**src/rtl/spi_seq_pkg.sv**
```systemverilog
// Shared types for the table-driven SPI command sequencer: opcodes, FSM states
// and the table entry layout at the default 8-bit payload width.
package spi_seq_pkg;

    localparam int SEQ_OP_W   = 2;
    localparam int SEQ_DATA_W = 8;

    typedef enum logic [SEQ_OP_W-1:0] {
        OP_SEND_CMD  = 2'b00,
        OP_SEND_DATA = 2'b01,
        OP_DELAY     = 2'b10,
        OP_END       = 2'b11
    } seq_op_e;

    typedef enum logic [2:0] {
        ST_IDLE,
        ST_STARTWAIT,
        ST_FETCH,
        ST_DECODE,
        ST_SEND,
        ST_WAIT,
        ST_DELAY,
        ST_FINISH
    } seq_state_e;

    typedef struct packed {
        seq_op_e                 op;
        logic [SEQ_DATA_W-1:0]   payload;
    } seq_entry_t;

endpackage

```
**src/rtl/seq_delay_timer.sv**
```systemverilog
// DELAY entry timer: outer unit down-counter driven by a DELAY_SCALE prescaler,
// so payload*DELAY_SCALE cycles are timed without a multiplier.
module seq_delay_timer
    import spi_seq_pkg::*;
#(
    parameter int DATA_W      = 8,
    parameter int DELAY_SCALE = 1024
) (
    input  logic              clk,
    input  logic              reset_n,
    input  logic              load,
    input  logic              run,
    input  logic [DATA_W-1:0] payload,
    output logic              expired
);

    localparam int PRE_W = (DELAY_SCALE > 1) ? $clog2(DELAY_SCALE) : 1;
    localparam logic [PRE_W-1:0] PRE_LOAD = PRE_W'(DELAY_SCALE - 1);

    logic [DATA_W-1:0] unit_q, unit_d;
    logic [PRE_W-1:0]  pre_q, pre_d;

    // Terminal count is the last prescaler tick of the last unit; a zero
    // payload is already expired on its first cycle.
    assign expired = (unit_q == '0) || ((unit_q == DATA_W'(1)) && (pre_q == '0));

    always_comb begin
        unit_d = unit_q;
        pre_d  = pre_q;
        if (load) begin
            unit_d = payload;
            pre_d  = PRE_LOAD;
        end else if (run && !expired) begin
            if (pre_q == '0) begin
                pre_d  = PRE_LOAD;
                unit_d = unit_q - DATA_W'(1);
            end else begin
                pre_d = pre_q - PRE_W'(1);
            end
        end
    end

    always_ff @(posedge clk or negedge reset_n) begin
        if (!reset_n) begin
            unit_q <= '0;
            pre_q  <= '0;
        end else begin
            unit_q <= unit_d;
            pre_q  <= pre_d;
        end
    end

endmodule

```
**src/rtl/spi_cmd_sequencer.sv**
```systemverilog
// Walks a command ROM and feeds spi_controller one byte per SEND entry.
// Optional SPI_SEQ_LOOP_EN: an END entry with loop=1 restarts at address 0.
//
// state     | meaning
// IDLE      | waiting for go
// STARTWAIT | settle delay after go
// FETCH     | rom_addr presented, ROM latency cycle
// DECODE    | entry on rom_data, dispatch on opcode
// SEND      | waiting for controller idle, then spi_start
// WAIT      | waiting for spi_done
// DELAY     | timing a DELAY entry
// FINISH    | seq_done pulse
module spi_cmd_sequencer
    import spi_seq_pkg::*;
#(
    parameter int DATA_W      = 8,
    parameter int DEPTH       = 16,
    parameter int DELAY_SCALE = 1024,
    parameter int START_DELAY = 10,
    localparam int AW         = $clog2(DEPTH)
) (
    input  logic                clk,
    input  logic                reset_n,
    input  logic                go,
    input  logic                loop,
    output logic [AW-1:0]       rom_addr,
    input  logic [DATA_W+1:0]   rom_data,
    output logic                spi_start,
    output logic [DATA_W-1:0]   spi_data,
    output logic                spi_dc,
    input  logic                spi_busy,
    input  logic                spi_done,
    output logic                seq_busy,
    output logic                seq_done,
    output logic                seq_err
);

    localparam int SW_W = (START_DELAY > 1) ? $clog2(START_DELAY) : 1;
    localparam logic [SW_W-1:0] SW_LOAD = (START_DELAY > 0) ? SW_W'(START_DELAY - 1) : '0;

    seq_state_e          state_q, state_d;
    logic [AW-1:0]       rom_addr_q, rom_addr_d;
    logic [DATA_W-1:0]   spi_data_q, spi_data_d;
    logic                spi_dc_q, spi_dc_d;
    logic                seq_err_q, seq_err_d;
    logic [SW_W-1:0]     sw_cnt_q, sw_cnt_d;

    seq_op_e             op;
    logic [DATA_W-1:0]   payload;
    logic                tmr_load;
    logic                tmr_run;
    logic                tmr_expired;
    logic                advance;
    logic                last_addr;
    logic                start;

    assign op        = seq_op_e'(rom_data[DATA_W +: SEQ_OP_W]);
    assign payload   = rom_data[DATA_W-1:0];
    assign last_addr = (rom_addr_q == AW'(DEPTH - 1));
    assign tmr_load  = (state_q == ST_DECODE) && (op == OP_DELAY);
    assign tmr_run   = (state_q == ST_DELAY);

`ifndef SPI_SEQ_LOOP_EN
    logic unused_loop;
    assign unused_loop = loop;
`endif

    seq_delay_timer #(
        .DATA_W      (DATA_W),
        .DELAY_SCALE (DELAY_SCALE)
    ) u_delay_timer (
        .clk     (clk),
        .reset_n (reset_n),
        .load    (tmr_load),
        .run     (tmr_run),
        .payload (payload),
        .expired (tmr_expired)
    );

    always_comb begin
        state_d    = state_q;
        rom_addr_d = rom_addr_q;
        spi_data_d = spi_data_q;
        spi_dc_d   = spi_dc_q;
        seq_err_d  = seq_err_q;
        sw_cnt_d   = sw_cnt_q;
        start      = 1'b0;
        advance    = 1'b0;

        case (state_q)
            ST_IDLE: begin
                if (go) begin
                    state_d    = ST_STARTWAIT;
                    seq_err_d  = 1'b0;
                    rom_addr_d = '0;
                    sw_cnt_d   = SW_LOAD;
                end
            end
            ST_STARTWAIT: begin
                if (sw_cnt_q == '0) begin
                    state_d = ST_FETCH;
                end else begin
                    sw_cnt_d = sw_cnt_q - SW_W'(1);
                end
            end
            ST_FETCH: state_d = ST_DECODE;
            ST_DECODE: begin
                case (op)
                    OP_SEND_CMD, OP_SEND_DATA: begin
                        spi_data_d = payload;
                        spi_dc_d   = (op == OP_SEND_DATA);
                        state_d    = ST_SEND;
                    end
                    OP_DELAY: state_d = ST_DELAY;
                    default: begin
`ifdef SPI_SEQ_LOOP_EN
                        if (loop) begin
                            rom_addr_d = '0;
                            state_d    = ST_FETCH;
                        end else begin
                            state_d = ST_FINISH;
                        end
`else
                        state_d = ST_FINISH;
`endif
                    end
                endcase
            end
            ST_SEND: begin
                if (!spi_busy) begin
                    start   = 1'b1;
                    state_d = ST_WAIT;
                end
            end
            ST_WAIT:   advance = spi_done;
            ST_DELAY:  advance = tmr_expired;
            ST_FINISH: begin
                rom_addr_d = '0;
                state_d    = ST_IDLE;
            end
            default:   state_d = ST_IDLE;
        endcase

        // Running off the end of the table is an error rather than a wrap.
        if (advance) begin
            if (last_addr) begin
                seq_err_d = 1'b1;
                state_d   = ST_FINISH;
            end else begin
                rom_addr_d = rom_addr_q + AW'(1);
                state_d    = ST_FETCH;
            end
        end
    end

    always_ff @(posedge clk or negedge reset_n) begin
        if (!reset_n) begin
            state_q    <= ST_IDLE;
            rom_addr_q <= '0;
            spi_data_q <= '0;
            spi_dc_q   <= 1'b0;
            seq_err_q  <= 1'b0;
            sw_cnt_q   <= '0;
        end else begin
            state_q    <= state_d;
            rom_addr_q <= rom_addr_d;
            spi_data_q <= spi_data_d;
            spi_dc_q   <= spi_dc_d;
            seq_err_q  <= seq_err_d;
            sw_cnt_q   <= sw_cnt_d;
        end
    end

    assign rom_addr  = rom_addr_q;
    assign spi_data  = spi_data_q;
    assign spi_dc    = spi_dc_q;
    assign seq_err   = seq_err_q;
    assign spi_start = start;
    assign seq_busy  = (state_q != ST_IDLE) && (state_q != ST_FINISH);
    assign seq_done  = (state_q == ST_FINISH);

endmodule
```
**config.mk**
```make
export PLATFORM = ihp-sg13g2
export DESIGN_NAME = spi_cmd_sequencer
export DESIGN_NICKNAME = d
export VERILOG_FILES = /design/src/rtl/spi_seq_pkg.sv /design/src/rtl/seq_delay_timer.sv /design/src/rtl/spi_cmd_sequencer.sv
export SDC_FILE = /design/constraint.sdc
export NUM_CORES = 1
export LEC_CHECK = 0
export ABC_AREA = 1
export BUFFER_PORTS_ARGS = -buffer_cell sg13g2_buf_2
export CAP_MARGIN = 10
export CELL_PAD_IN_SITES_DETAIL_PLACEMENT = 0
export CELL_PAD_IN_SITES_GLOBAL_PLACEMENT = 1
export CORE_ASPECT_RATIO = 1.75
export CORE_MARGIN = 20
export CORE_UTILIZATION = 48
export CTS_BUF_LIST = sg13g2_buf_16
export DETAILED_ROUTE_END_ITERATION = 10
export HOLD_SLACK_MARGIN = 0.05
export PLACE_DENSITY_LB_ADDON = 0.1
export SLEW_MARGIN = 10
export SYNTH_ARGS = -nofsm -noshare
export SYNTH_HDL_FRONTEND = slang
export SYNTH_HIERARCHICAL = 1
export SYNTH_SLANG_ARGS = --single-unit
```
**constraint.sdc**
```tcl
create_clock -name clk -period 2.8 [get_ports clk]
set_input_delay 0.7 -clock clk [delete_from_list [all_inputs] [get_ports clk]]
set_output_delay 0.7 -clock clk [all_outputs]
set_load 0.02 [all_outputs]
```
== Word level (Yosys, flattened, before mapping) ==
Cells that the tools add are included.
Widths: inputs -> output; s select.

* Register bits: 39
* Input port bits: 16
* Output and inout bits: 17
* Logic and storage cells: 77

* Add/subtract/negate cells: 4
* Equal/unequal tests: 17
* Mux-type cells: 27
* Reduce and logical (&&, ||, !) cells: 21

{| class="wikitable"
|+ Operators with widths
! cell !! count
|-
| $mux 10 || 3
|-
| $mux 8 || 3
|-
| $mux 4 || 5
|-
| $pmux 3 s6 || 1
|-
| $pmux 4 s2 || 2
|-
| $mux 3 || 5
|-
| $eq 3x3->1 const B || 4
|-
| $ne 3x3->1 const B || 4
|-
| $logic_not 10->1 || 1
|-
| $sub 10x1->10 const B || 1
|-
| $eq 8x1->1 const B || 1
|-
| $logic_not 8->1 || 1
|-
| $sub 8x1->8 const B || 1
|-
| $reduce_bool 7->1 || 1
|-
| $eq 3x2->1 const B || 2
|-
| $mux 1 || 6
|-
| $reduce_bool 2->1 || 3
|-
| $add 4x1->4 const B || 1
|-
| $eq 4x4->1 const B || 1
|-
| $logic_and 1x1->1 || 4
|-
| $logic_not 4->1 || 1
|-
| $ne 2x2->1 const B || 2
|-
| $pmux 2 s2 || 1
|-
| $reduce_and 2->1 || 2
|-
| 13 further kinds || 13
|}

== Depth between registers and ports, before layout ==
Gate-level depths: netlist (run 1).

* Depth in word-level cells: 7
* Mapped depth: 13
* Gate-level depth less buffers: 13

== Hierarchy ==
The synthesis (run 1) kept the hierarchy.

{| class="wikitable"
|+ By module, submodules not included
! module !! instances !! cells each !! area each (um^2) !! sequential area each (um^2)
|-
| seq_delay_timer || 1 || 169 || 2090.1 || 881.8
|-
| spi_cmd_sequencer || 1 || 127 || 2039.4 || 1028.8
|}

== Least setup slack after synthesis (run 1) ==
Ideal clock, no wire load.

* Path kind: input port to output port
* Start point: in spi_busy
* End point: out spi_start
* Data arrival time: 938 ps
* Required time: 2100 ps
* Path slack: 1162 ps
* Stages: 2
* Buffers on the path: 0
* Cell sequence: nand2b_1 -> nor2_1

* Cells in the longest elaborated chain, start to end: 2

{| class="wikitable"
|+ RTL lines
! element !! line !! source
|-
| start: declaration || spi_cmd_sequencer.sv:31 || <nowiki>input logic spi_busy,</nowiki>
|-
| $mux 1 || spi_cmd_sequencer.sv:130 || <nowiki>if (!spi_busy) begin</nowiki>
|-
| $mux 1 || spi_cmd_sequencer.sv:90 || <nowiki>case (state_q)</nowiki>
|-
| end: declaration || spi_cmd_sequencer.sv:28 || <nowiki>output logic spi_start,</nowiki>
|}

Every way passes these cells.

== Final worst setup path (run 1) ==
* Start point: in rom_data[9]
* End point: reg u_delay_timer.unit_q[4]

* Cells in the longest elaborated chain, start to end: 4
* Elaborated cells on any way between the ends: 6
* Those cells by class: 1 x eq/ne; 1 x mux; 4 x reduce/logical

{| class="wikitable"
|+ RTL lines
! element !! line !! source
|-
| start: declaration || spi_cmd_sequencer.sv:27 || <nowiki>input logic [DATA_W+1:0] rom_data,</nowiki>
|-
| $eq 2x2->1 * || spi_cmd_sequencer.sv:60 || <nowiki>assign tmr_load = (state_q == ST_DECODE) && (op == OP_DELAY);</nowiki>
|-
| $logic_and 1x1->1 * || spi_cmd_sequencer.sv:60 ||
|-
| named net tmr_load || spi_cmd_sequencer.sv:50 || <nowiki>logic tmr_load;</nowiki>
|-
| $reduce_bool 2->1 (no line) || -- ||
|-
| $reduce_and 2->1 (no line) || -- ||
|-
| end signal: assignment || seq_delay_timer.sv:48 || <nowiki>unit_q <= unit_d;</nowiki>
|-
| end: declaration || seq_delay_timer.sv:20 || <nowiki>logic [DATA_W-1:0] unit_q, unit_d;</nowiki>
|}

Mark *: on every way through the listed nets, which the timed path passes. The rest lies on a longest branch.
A chain may end at the register's enable or synchronous reset.

==> flow_metrics.py, run 1 <==
metrics = {
    "outcome": {
        "status": "finished, final reports clean",
    },
    "detailed_routing": {
        "drt_iter0_drc": 104,
        "first_pass_iters": 4,
        "drt_wl_total_mm": 7.12,
        "ant_nets": 0,
        "wl_per_cell_um": 20.5,
        "vias": 1957,
        "routed_via_density": 5.64,
        "remaining_drc_errors": 0,
    },
    "worst_setup_path": {
        "cp.required_ps": 2840,
        "critPathKind": "input pin to flop",
        "r2r_cells": 14,
        "r2r_setup_slack_ps": 1250,
        "worstSetupStartpointType": "input pin",
        "path_max_fanout": 8,
        "crit_path_end_kind": "flop",
        "arrival_ps": 1810,
        "r2r_end": "state_q[0]",
        "r2r_start": "u_delay_timer/pre_q[0]",
    },
    "floorplanning": {
        "io-pin-count": 33,
        "start_util": 0.506,
        "die_h_um": 163,
        "nWellTaps": 0,
        "coreArea_mm2": 0.00816,
        "die_w_um": 110,
        "dieArea_mm2": 0.0179,
        "rows": 31,
    },
    "global_route": {
        "grt-ovfl-total": 0,
        "grt_usage": 0.0582,
        "grt_antenna_before_repair": 0,
        "grt_max_degree": 9,
        "grt_pass1_wl_mm": 11.4,
        "first_global_vias": 1896,
    },
    "layout": {
        "fillers": 467,
        "layout-drive-gt1-share": 0.176,
        "finalNonFillerCells": 347,
        "antenna_cells": 0,
        "area_growth_pct": 18.2,
        "nNetsFinal": 364,
    },
    "cts": {
        "cts.repair.resized": 0,
        "cts_root_buf": "buf_16",
        "htreeDepth": 3,
        "cts.sinks": 39,
        "clk_latency_ps": 160,
        "cts_hold_buffers": 0,
        "cts_tree": "done",
        "clockBufferDepth": 2,
        "postCtsSetupRepairBufs": 0,
        "clk_pin_slew_ps": 20,
        "cts_buffers": 9,
    },
    "logic_synthesis": {
        "post_synth_inst_count": 296,
        "ys.flop_type": "dfrbpq_1",
        "synth.area.top_cells": "dfrbpq_1, nand2_1, nand3_1, mux2_1, nor2_1",
        "synth_nets": 312,
        "ys_warn_count": 4,
        "synth_area_leader_cell": "dfrbpq_1",
        "synth-seq-cells": 39,
        "syn_area_per_cell_um2": 14.0,
        "yosysSeqAreaShare": 0.463,
        "synth_area_mm2": 0.00413,
        "synth_cell_types": 25,
        "netlist.area_leader.share": 0.463,
    },
    "timing": {
        "max_freq_mhz": 566,
        "clock-skew-final_ps": 4.77,
        "slew_headroom": 0.889,
        "worst_pin_slew_ps": 279,
        "post-route-period-util": 0.631,
        "hold_viol": 0,
        "slew_violations": 0,
        "worst_slack_ps": 1030,
        "rsz0062_at_grt": "no",
        "setup_viol": 0,
        "setup-tns-final_ps": 0,
        "drv_fanout": 0,
        "layout_min_cycle_time_ps": 1770,
    },
    "min_path": {
        "holdPathEnd": "sw_cnt_q[1]",
        "min_path_type": "flop to flop",
        "holdPathStages": 2,
        "hp-start": "sw_cnt_q[1]",
    },
    "power_and_ir_drop": {
        "powerDensity_mw_per_mm2": 545,
        "p_leak_nw": 229,
        "irDropWorstVdd_uv": 6300,
    },
    "placed_design": {
        "placedCellCount": 337,
        "dp_worst_setup_slack_ps": 883,
        "globalplace.congestion": 0.500,
        "numPortBuffers": 31,
        "dp_hpwl_mm": 5.49,
    },
    "run": {
        "max_cap_viol_count": 0,
    },
}
==> metrics by stage <==
stage / hold WS [ps] / utilization / power (mW) / cell area, um2
after floorplan: 275 / - / 1.80 / 4130
after global placement: 288 / 0.548 / 2.01 / 4470
after detailed placement: 288 / 0.548 / 2.02 / 4470
after CTS: 295 / 0.598 / 2.68 / 4880
after global routing: 314 / 0.598 / 2.81 / 4880
final: 294 / 0.598 / 2.66 / 4880
==> where the power goes <==
part	switching (mW)	internal, mW
Sequential	0.136	1.10
Combinational	0.440	0.335
Clock	0.182	0.467
==> cells in the final DEF, fill, tap and decap left out <==
master	instances
nand2_1	82
dfrbpq_1	39
nand3_1	35
buf_2	31
inv_1	29
nor2_1	22
buf_1	17
o21ai_1	15
a21oi_1	13
mux2_1	9
buf_16	9
nand2b_1	8
nand2_2	7
nor2_2	7
nor3_1	4
xnor2_1	4
nand4_1	3
nor2b_2	2
nor3_2	2
inv_2	2
a21o_1	2
a22oi_1	2
inv_8	1
nor4_1	1
or2_1	1
==> synthesized netlist by cell type (all sizes together), types with 3 or more instances <==
library cell / number
nand2: 89
dfrbpq: 39
nand3: 35
inv: 31
nor2: 29
o21ai: 15
a21oi: 13
mux2: 9
nand2b: 8
buf: 7
nor3: 6
xnor2: 4
nand4: 3
==> routing by layer <==
metal | routed length, um | GRT usage | up-vias | share of wire
Metal1 | - | - | 1095 | -
Metal2 | 4270 | 0.166 | 844 | 0.60
Metal3 | 2790 | 0.0785 | 18 | 0.39
Metal4 | 55 | 0 | 0 | 0.0077
Metal5 | 0 | 0 | - | 0
==> registers in the layout, summed over array words and instances, names as in the netlist <==
register,cells
rom_addr,4
seq_err,1
spi_data,8
spi_dc,1
state_q,3
sw_cnt_q,4
u_delay_timer/pre_q,10
u_delay_timer/unit_q,8
==> logic make-up after synthesis <==
| kind of cell | Yosys count | share of synthesized area |
|---|---|---|
| buffers and inverters | 38 | 0.0611 |
| flip-flops | 39 | 0.463 |
| multiplexers | 9 | 0.0395 |
| AND/OR/NAND/NOR | 174 | 0.350 |
| XOR/XNOR | 4 | 0.0141 |
| AO/OA/AOI/OAI | 32 | 0.0729 |
==> final cells by class <==
cell class / count / area, um2 / area share
clock buffer: 9 / 408 / 0.0836
multi-input combinational: 219 / 1970 / 0.403
inverter: 31 / 185 / 0.0379
timing repair buffer: 48 / 405 / 0.0829
clock inverter: 1 / 5.44 / 0.00112
sequential: 39 / 1910 / 0.391
==> worst max-delay path, cell delays in order <==
cell	delay [ps]
buf_2	70
inv_1	40
nor4_1	200
buf_1	230
buf_1	190
buf_1	140
nor2_1	50
a22oi_1	90
nand2_1	70
nand2_1	40
==> worst max-delay path by stage <==
stage                startpoint                      end  slack, ps  cells past startpoint
global route        rom_data[9]  u_delay_timer/unit_q[4]        930                     10
CTS                 rom_data[9]  u_delay_timer/unit_q[4]       1060                     10
detailed placement  rom_data[9]  u_delay_timer/unit_q[4]        880                     10
finish              rom_data[9]  u_delay_timer/unit_q[4]       1030                     10
global placement    rom_data[9]  u_delay_timer/unit_q[4]        890                     10
floorplan              spi_busy                spi_start       1160                      2
No activity file was read; power rests on OpenSTA's default activity.
==> inputs of run 2 (changes only) <==
Settings changed: CORE_UTILIZATION 48 to 40.
Clock period 2.8 ns to 1.45 ns, I/O delays scaled along.
==> run 2 against run 1 <==
Effect of this change: combinational power is 110% higher; register-to-register slack worse by 1100 ps; die area is 14% higher; utilization is 8.4 points lower; wire length is 5.6% higher; worst setup slack worse by 890 ps; sequential cell count stayed put; via count is 3.4% higher; non-clock buffer count is 17 higher; clock skew is 3.1 ps lower; clock power is 93% higher; sequential power is 90% higher; critical endpoint is now seq_busy.
==> flow_metrics.py, run 2 (same netlist as run 1, synthesis figures left out) <==
metrics = {
    "outcome": {
        "status": "finished, final reports clean",
    },
    "global_route": {
        "grt_usage": 0.0549,
        "first_global_vias": 2100,
        "grt_antenna_before_repair": 0,
        "grt_max_degree": 9,
        "grt_pass1_wl_mm": 12.5,
        "grt-ovfl-total": 0,
    },
    "layout": {
        "layout_commonest_cell": "nand2_1",
        "top_register": "u_delay_timer/pre_q",
        "nNetsFinal": 381,
        "finalNonFillerCells": 364,
        "finish.utilization": 0.515,
        "layout-drive-gt1-share": 0.195,
        "antenna_cells": 0,
        "fin_area_mm2": 0.00505,
        "mostFrequentLayoutCells": "nand2_1, dfrbpq_1, buf_2, nand3_1, inv_1",
        "largest_register_ffs": 10,
        "area_growth_pct": 22.2,
    },
    "floorplanning": {
        "rows": 34,
        "io-pin-count": 33,
        "die_w_um": 117,
        "start_util": 0.421,
        "nWellTaps": 0,
        "die_h_um": 174,
        "coreArea_mm2": 0.00981,
        "dieArea_mm2": 0.0204,
    },
    "worst_setup_path": {
        "r2r_setup_slack_ps": 180,
        "crit_path_end_kind": "primary output",
        "worstSetupStartpointType": "flop",
        "cp_cell_sequence": "buf_1, inv_8, nor2_1, a21oi_1, buf_2",
        "cpPeakStageDelay_ps": 220,
        "cp.required_ps": 1090,
        "arrival_ps": 950,
        "cp_slowest_cell": "dfrbpq_1",
        "path_max_fanout": 7,
        "critPathKind": "flop to primary output",
    },
    "timing": {
        "rsz0062_at_grt": "no",
        "worst_slack_ps": 142,
        "slew_violations": 0,
        "clock-skew-final_ps": 1.69,
        "layout_min_cycle_time_ps": 1310,
        "setup-tns-final_ps": 0,
        "setup_viol": 0,
        "max_freq_mhz": 765,
        "hold_ws_ps": 298,
        "hold_viol": 0,
        "worst_pin_slew_ps": 238,
        "slew_headroom": 0.905,
        "drv_fanout": 0,
        "post-route-period-util": 0.902,
    },
    "detailed_routing": {
        "drt_iter0_drc": 54,
        "drt_wl_total_mm": 7.52,
        "remaining_drc_errors": 0,
        "first_pass_iters": 4,
        "ant_nets": 0,
        "routed_via_density": 5.56,
        "metal3WireLength_mm": 2.85,
        "wl_metal4_um": 23,
        "wl_per_cell_um": 20.7,
        "wl_metal2_mm": 4.64,
        "vias": 2024,
    },
    "power_and_ir_drop": {
        "finalPower_mw": 5.22,
        "irDropWorstVdd_uv": 15500,
        "powerDensity_mw_per_mm2": 1030,
        "switching_share": 0.285,
        "p_seq_frac": 0.450,
        "combPwrFrac": 0.311,
        "switchingPower_mw": 1.49,
        "p_leak_nw": 320,
        "clock_power_share": 0.240,
        "p_int_mw": 3.73,
    },
    "cts": {
        "cts_tree": "done",
        "htreeDepth": 3,
        "cts_hold_buffers": 0,
        "cts.sinks": 39,
        "cts_root_buf": "buf_16",
        "clk_pin_slew_ps": 20,
        "clockBufferDepth": 2,
        "clk_latency_ps": 160,
        "cts_buffers": 9,
    },
    "placed_design": {
        "dp_hpwl_mm": 5.89,
        "post_dp_cell_area_mm2": 0.00459,
        "globalplace.congestion": 0.491,
        "placedCellCount": 350,
        "dp_worst_setup_slack_ps": 95.4,
        "numPortBuffers": 31,
    },
    "min_path": {
        "min_path_type": "flop to flop",
    },
    "run": {
        "max_cap_viol_count": 0,
    },
}
## run 2: changes by cell type in the layout (fill, tap and decap cells not counted)
cell    before  now
nor2_2       7   10
nor2_1      22   19
buf_4        0    1
buf_1       17   27
buf_2       31   36
buf_8        0    1
## run 2: area by class of cell
class	count	area, um2
Timing Repair Buffer	65	561
Fill cell	607	4760
Sequential cell	39	1910
Inverter	31	185
Multi-Input combinational cell	219	1980
Clock inverter	1	5.44
Clock buffer	9	408
## run 2: what timing repair did
| action | CTS | global route |
|---|---|---|
| endpoints found under the setup margin | 0 | 10 |
| resized for setup | 0 | 4 |
| setup buffers | 0 | 4 |
| hold endpoints to repair | 0 | 0 |
## run 2: final timing paths
kind	from	to	cells past startpoint
worst max-delay path	state_q[2]	seq_busy	5
worst min-delay path	sw_cnt_q[1]	sw_cnt_q[1]	2
worst max register to register	u_delay_timer/unit_q[3]	u_delay_timer/pre_q[2]	8
worst min register to register	sw_cnt_q[1]	sw_cnt_q[1]	2
max in group asynchronous	reset_n	sw_cnt_q[1]	2
min in group asynchronous	reset_n	u_delay_timer/pre_q[6]	1
## run 2: power groups by stage
stage	clock network (mW)	registers [mW]	logic (mW)
after floorplan	0	2.42	1.06
after global placement	0	2.35	1.61
after detailed placement	0	2.35	1.62
after CTS	1.27	2.35	1.62
after global routing	1.31	2.39	1.85
final	1.25	2.35	1.62
## run 2: metal layers
metal | part of all wire | GRT usage | vias up
Metal5 | 0 | 0 | -
Metal4 | 0.0031 | 0 | 0
Metal3 | 0.38 | 0.0761 | 8
Metal2 | 0.62 | 0.153 | 891
Metal1 | - | - | 1125
## run 2: critical path, delay by kind of cell, from the launching register on
family | cells | cell delay [ps]
AOI/OAI and AO/OA | 1 | 70
buffers and inverters | 3 | 360
DFF | 1 | 220
and+or+nand+nor | 1 | 140
==> inputs of run 3 (changes only) <==
Settings changed: CORE_UTILIZATION 40 to 48.
Clock period 1.45 ns to 1.55 ns, I/O delays scaled along.
==> run 3 against run 2 <==
Effect of this change: sequential share of layout area up 0.64 points; non-clock buffer count down 7; hold slack better by 1.1 ps; via count down 2.5%; critical endpoint is now rom_addr[2]; highest routed layer unchanged.
==> flow_metrics.py, run 3 (same netlist as run 1, synthesis figures left out) <==
metrics = {
    "cts": {
        "cts.sinks": 39,
        "cts_tree": "done",
        "clk_latency_ps": 160,
        "postCtsSetupRepairBufs": 0,
        "clk_pin_slew_ps": 20,
        "clockBufferDepth": 2,
        "cts_buffers": 9,
        "cts_root_buf": "buf_16",
        "htreeDepth": 3,
    },
    "layout": {
        "finish.utilization": 0.609,
        "finalNonFillerCells": 357,
        "fin_area_mm2": 0.00496,
        "regArea_mm2": 0.00191,
        "mostFrequentLayoutCells": "nand2_1, dfrbpq_1, nand3_1, buf_2, inv_1",
        "area_growth_pct": 20.2,
        "multi_input_area_mm2": 0.00197,
        "nNetsFinal": 374,
        "largest_register_ffs": 10,
        "layout-drive-gt1-share": 0.185,
        "layout_commonest_cell": "nand2_1",
        "top_register": "u_delay_timer/pre_q",
        "fillers": 465,
        "antenna_cells": 0,
    },
    "detailed_routing": {
        "first_pass_iters": 4,
        "wl_metal2_mm": 4.14,
        "drt_iter0_drc": 74,
        "routed_via_density": 5.53,
        "wl_metal4_um": 117,
        "drt_wl_total_mm": 7.02,
        "ant_nets": 0,
        "remaining_drc_errors": 0,
        "highest_layer": "Metal4",
        "vias": 1974,
        "wl_per_cell_um": 19.7,
        "metal3WireLength_mm": 2.76,
    },
    "placed_design": {
        "placedCellCount": 347,
        "post_dp_cell_area_mm2": 0.00455,
        "dp_hpwl_mm": 5.50,
        "dp_worst_setup_slack_ps": 195,
        "numPortBuffers": 31,
        "globalplace.congestion": 0.501,
    },
    "worst_setup_path": {
        "crit_path_end_kind": "flop",
        "r2r_cells": 12,
        "worstSetupStartpointType": "flop",
        "path_max_fanout": 7,
        "r2r_end": "rom_addr[2]",
        "r2r_setup_slack_ps": 230,
        "critPathKind": "flop to flop",
        "r2r_start": "u_delay_timer/pre_q[0]",
        "arrival_ps": 1370,
        "cp.required_ps": 1590,
    },
    "min_path": {
        "min_path_type": "flop to flop",
        "holdPathStages": 2,
        "hp-start": "sw_cnt_q[1]",
        "holdPathEnd": "sw_cnt_q[1]",
    },
    "power_and_ir_drop": {
        "p_leak_nw": 226,
        "irDropWorstVdd_uv": 18400,
        "powerDensity_mw_per_mm2": 973,
    },
    "global_route": {
        "grt_usage": 0.0588,
        "first_global_vias": 2021,
        "grt_antenna_before_repair": 0,
        "grt_pass1_wl_mm": 11.8,
        "grt_max_degree": 9,
        "grt-ovfl-total": 0,
    },
    "timing": {
        "slew_headroom": 0.908,
        "layout_min_cycle_time_ps": 1320,
        "rsz0062_at_grt": "no",
        "hold_viol": 0,
        "clock-skew-final_ps": 3.42,
        "drv_fanout": 0,
        "post-route-period-util": 0.855,
        "slew_violations": 0,
        "worst_pin_slew_ps": 230,
        "worst_slack_ps": 225,
        "max_freq_mhz": 755,
        "setup-tns-final_ps": 0,
        "setup_viol": 0,
    },
    "floorplanning": {
        "die_w_um": 110,
        "rows": 31,
        "die_h_um": 163,
        "nWellTaps": 0,
        "start_util": 0.506,
        "dieArea_mm2": 0.0179,
        "coreArea_mm2": 0.00816,
        "io-pin-count": 33,
    },
    "run": {
        "max_cap_viol_count": 0,
    },
    "outcome": {
        "status": "finished, final reports clean",
    },
}
[run 3: cell count changes in the layout (fill, tap and decap cells not counted)]
cell	change
buf_1	-4
nor2_1	+2
nor2_2	-2
buf_2	-1
buf_4	-1
buf_8	-1
[run 3: per-stage QoR]
step / total power, mW / hold WS (ps)
CTS: 4.86 / 300
detailed placement: 3.68 / 301
global placement: 3.66 / 289
floorplan: 3.26 / 275
finish: 4.83 / 299
global route: 5.10 / 323
[run 3: worst max-delay path by stage]
| stage | cells past startpoint | from | to | slack [ps] |
|---|---|---|---|---|
| after floorplan | 8 | rom_data[9] | u_delay_timer/pre_q[5] | 280 |
| after global placement | 9 | rom_data[9] | u_delay_timer/unit_q[4] | 190 |
| after detailed placement | 9 | rom_data[9] | u_delay_timer/unit_q[4] | 190 |
| after CTS | 12 | u_delay_timer/unit_q[3] | rom_addr[2] | 220 |
| after global routing | 12 | u_delay_timer/pre_q[0] | rom_addr[2] | 40 |
| final | 12 | u_delay_timer/pre_q[0] | rom_addr[2] | 230 |
[run 3: what timing repair did]
action                                  4_1_cts  5_1_grt
endpoints found under the setup margin        0        1
hold endpoints to repair                      0        0
resized for setup                             0        1
hold buffers                                  0        0
[run 3: critical path, cell delays in order, from the launching register on]
cell and delay (ps):
dfrbpq_1 200, nor2_2 100, nand3_1 130, nor2_2 100, nand3_1 120, nand2_1 60, inv_1 40, nor3_2 90
nor2b_2 90, buf_1 100, nor2_1 60, o21ai_1 50, nand2_1 40
[run 3: final cells by class]
cell class	count	share of cell area
inverters	31	0.0373
clock buffers	9	0.0822
flip-flops and latches	39	0.385
multi-input cells	219	0.397
clock inverters	1	0.00110
repair buffers	58	0.0976
[run 3: routing by layer]
metal / GRT usage / vias up
Metal3: 0.0797 / 24
Metal4: 0 / 0
Metal5: 0 / -
Metal1: - / 1108
Metal2: 0.168 / 842
[run 3: power breakdown]
group          total, mW  switching [mW]  internal, mW
clock               1.16           0.320         0.844
combinational       1.46           0.837         0.626
sequential          2.20           0.215          1.99
total               4.83            1.37          3.46
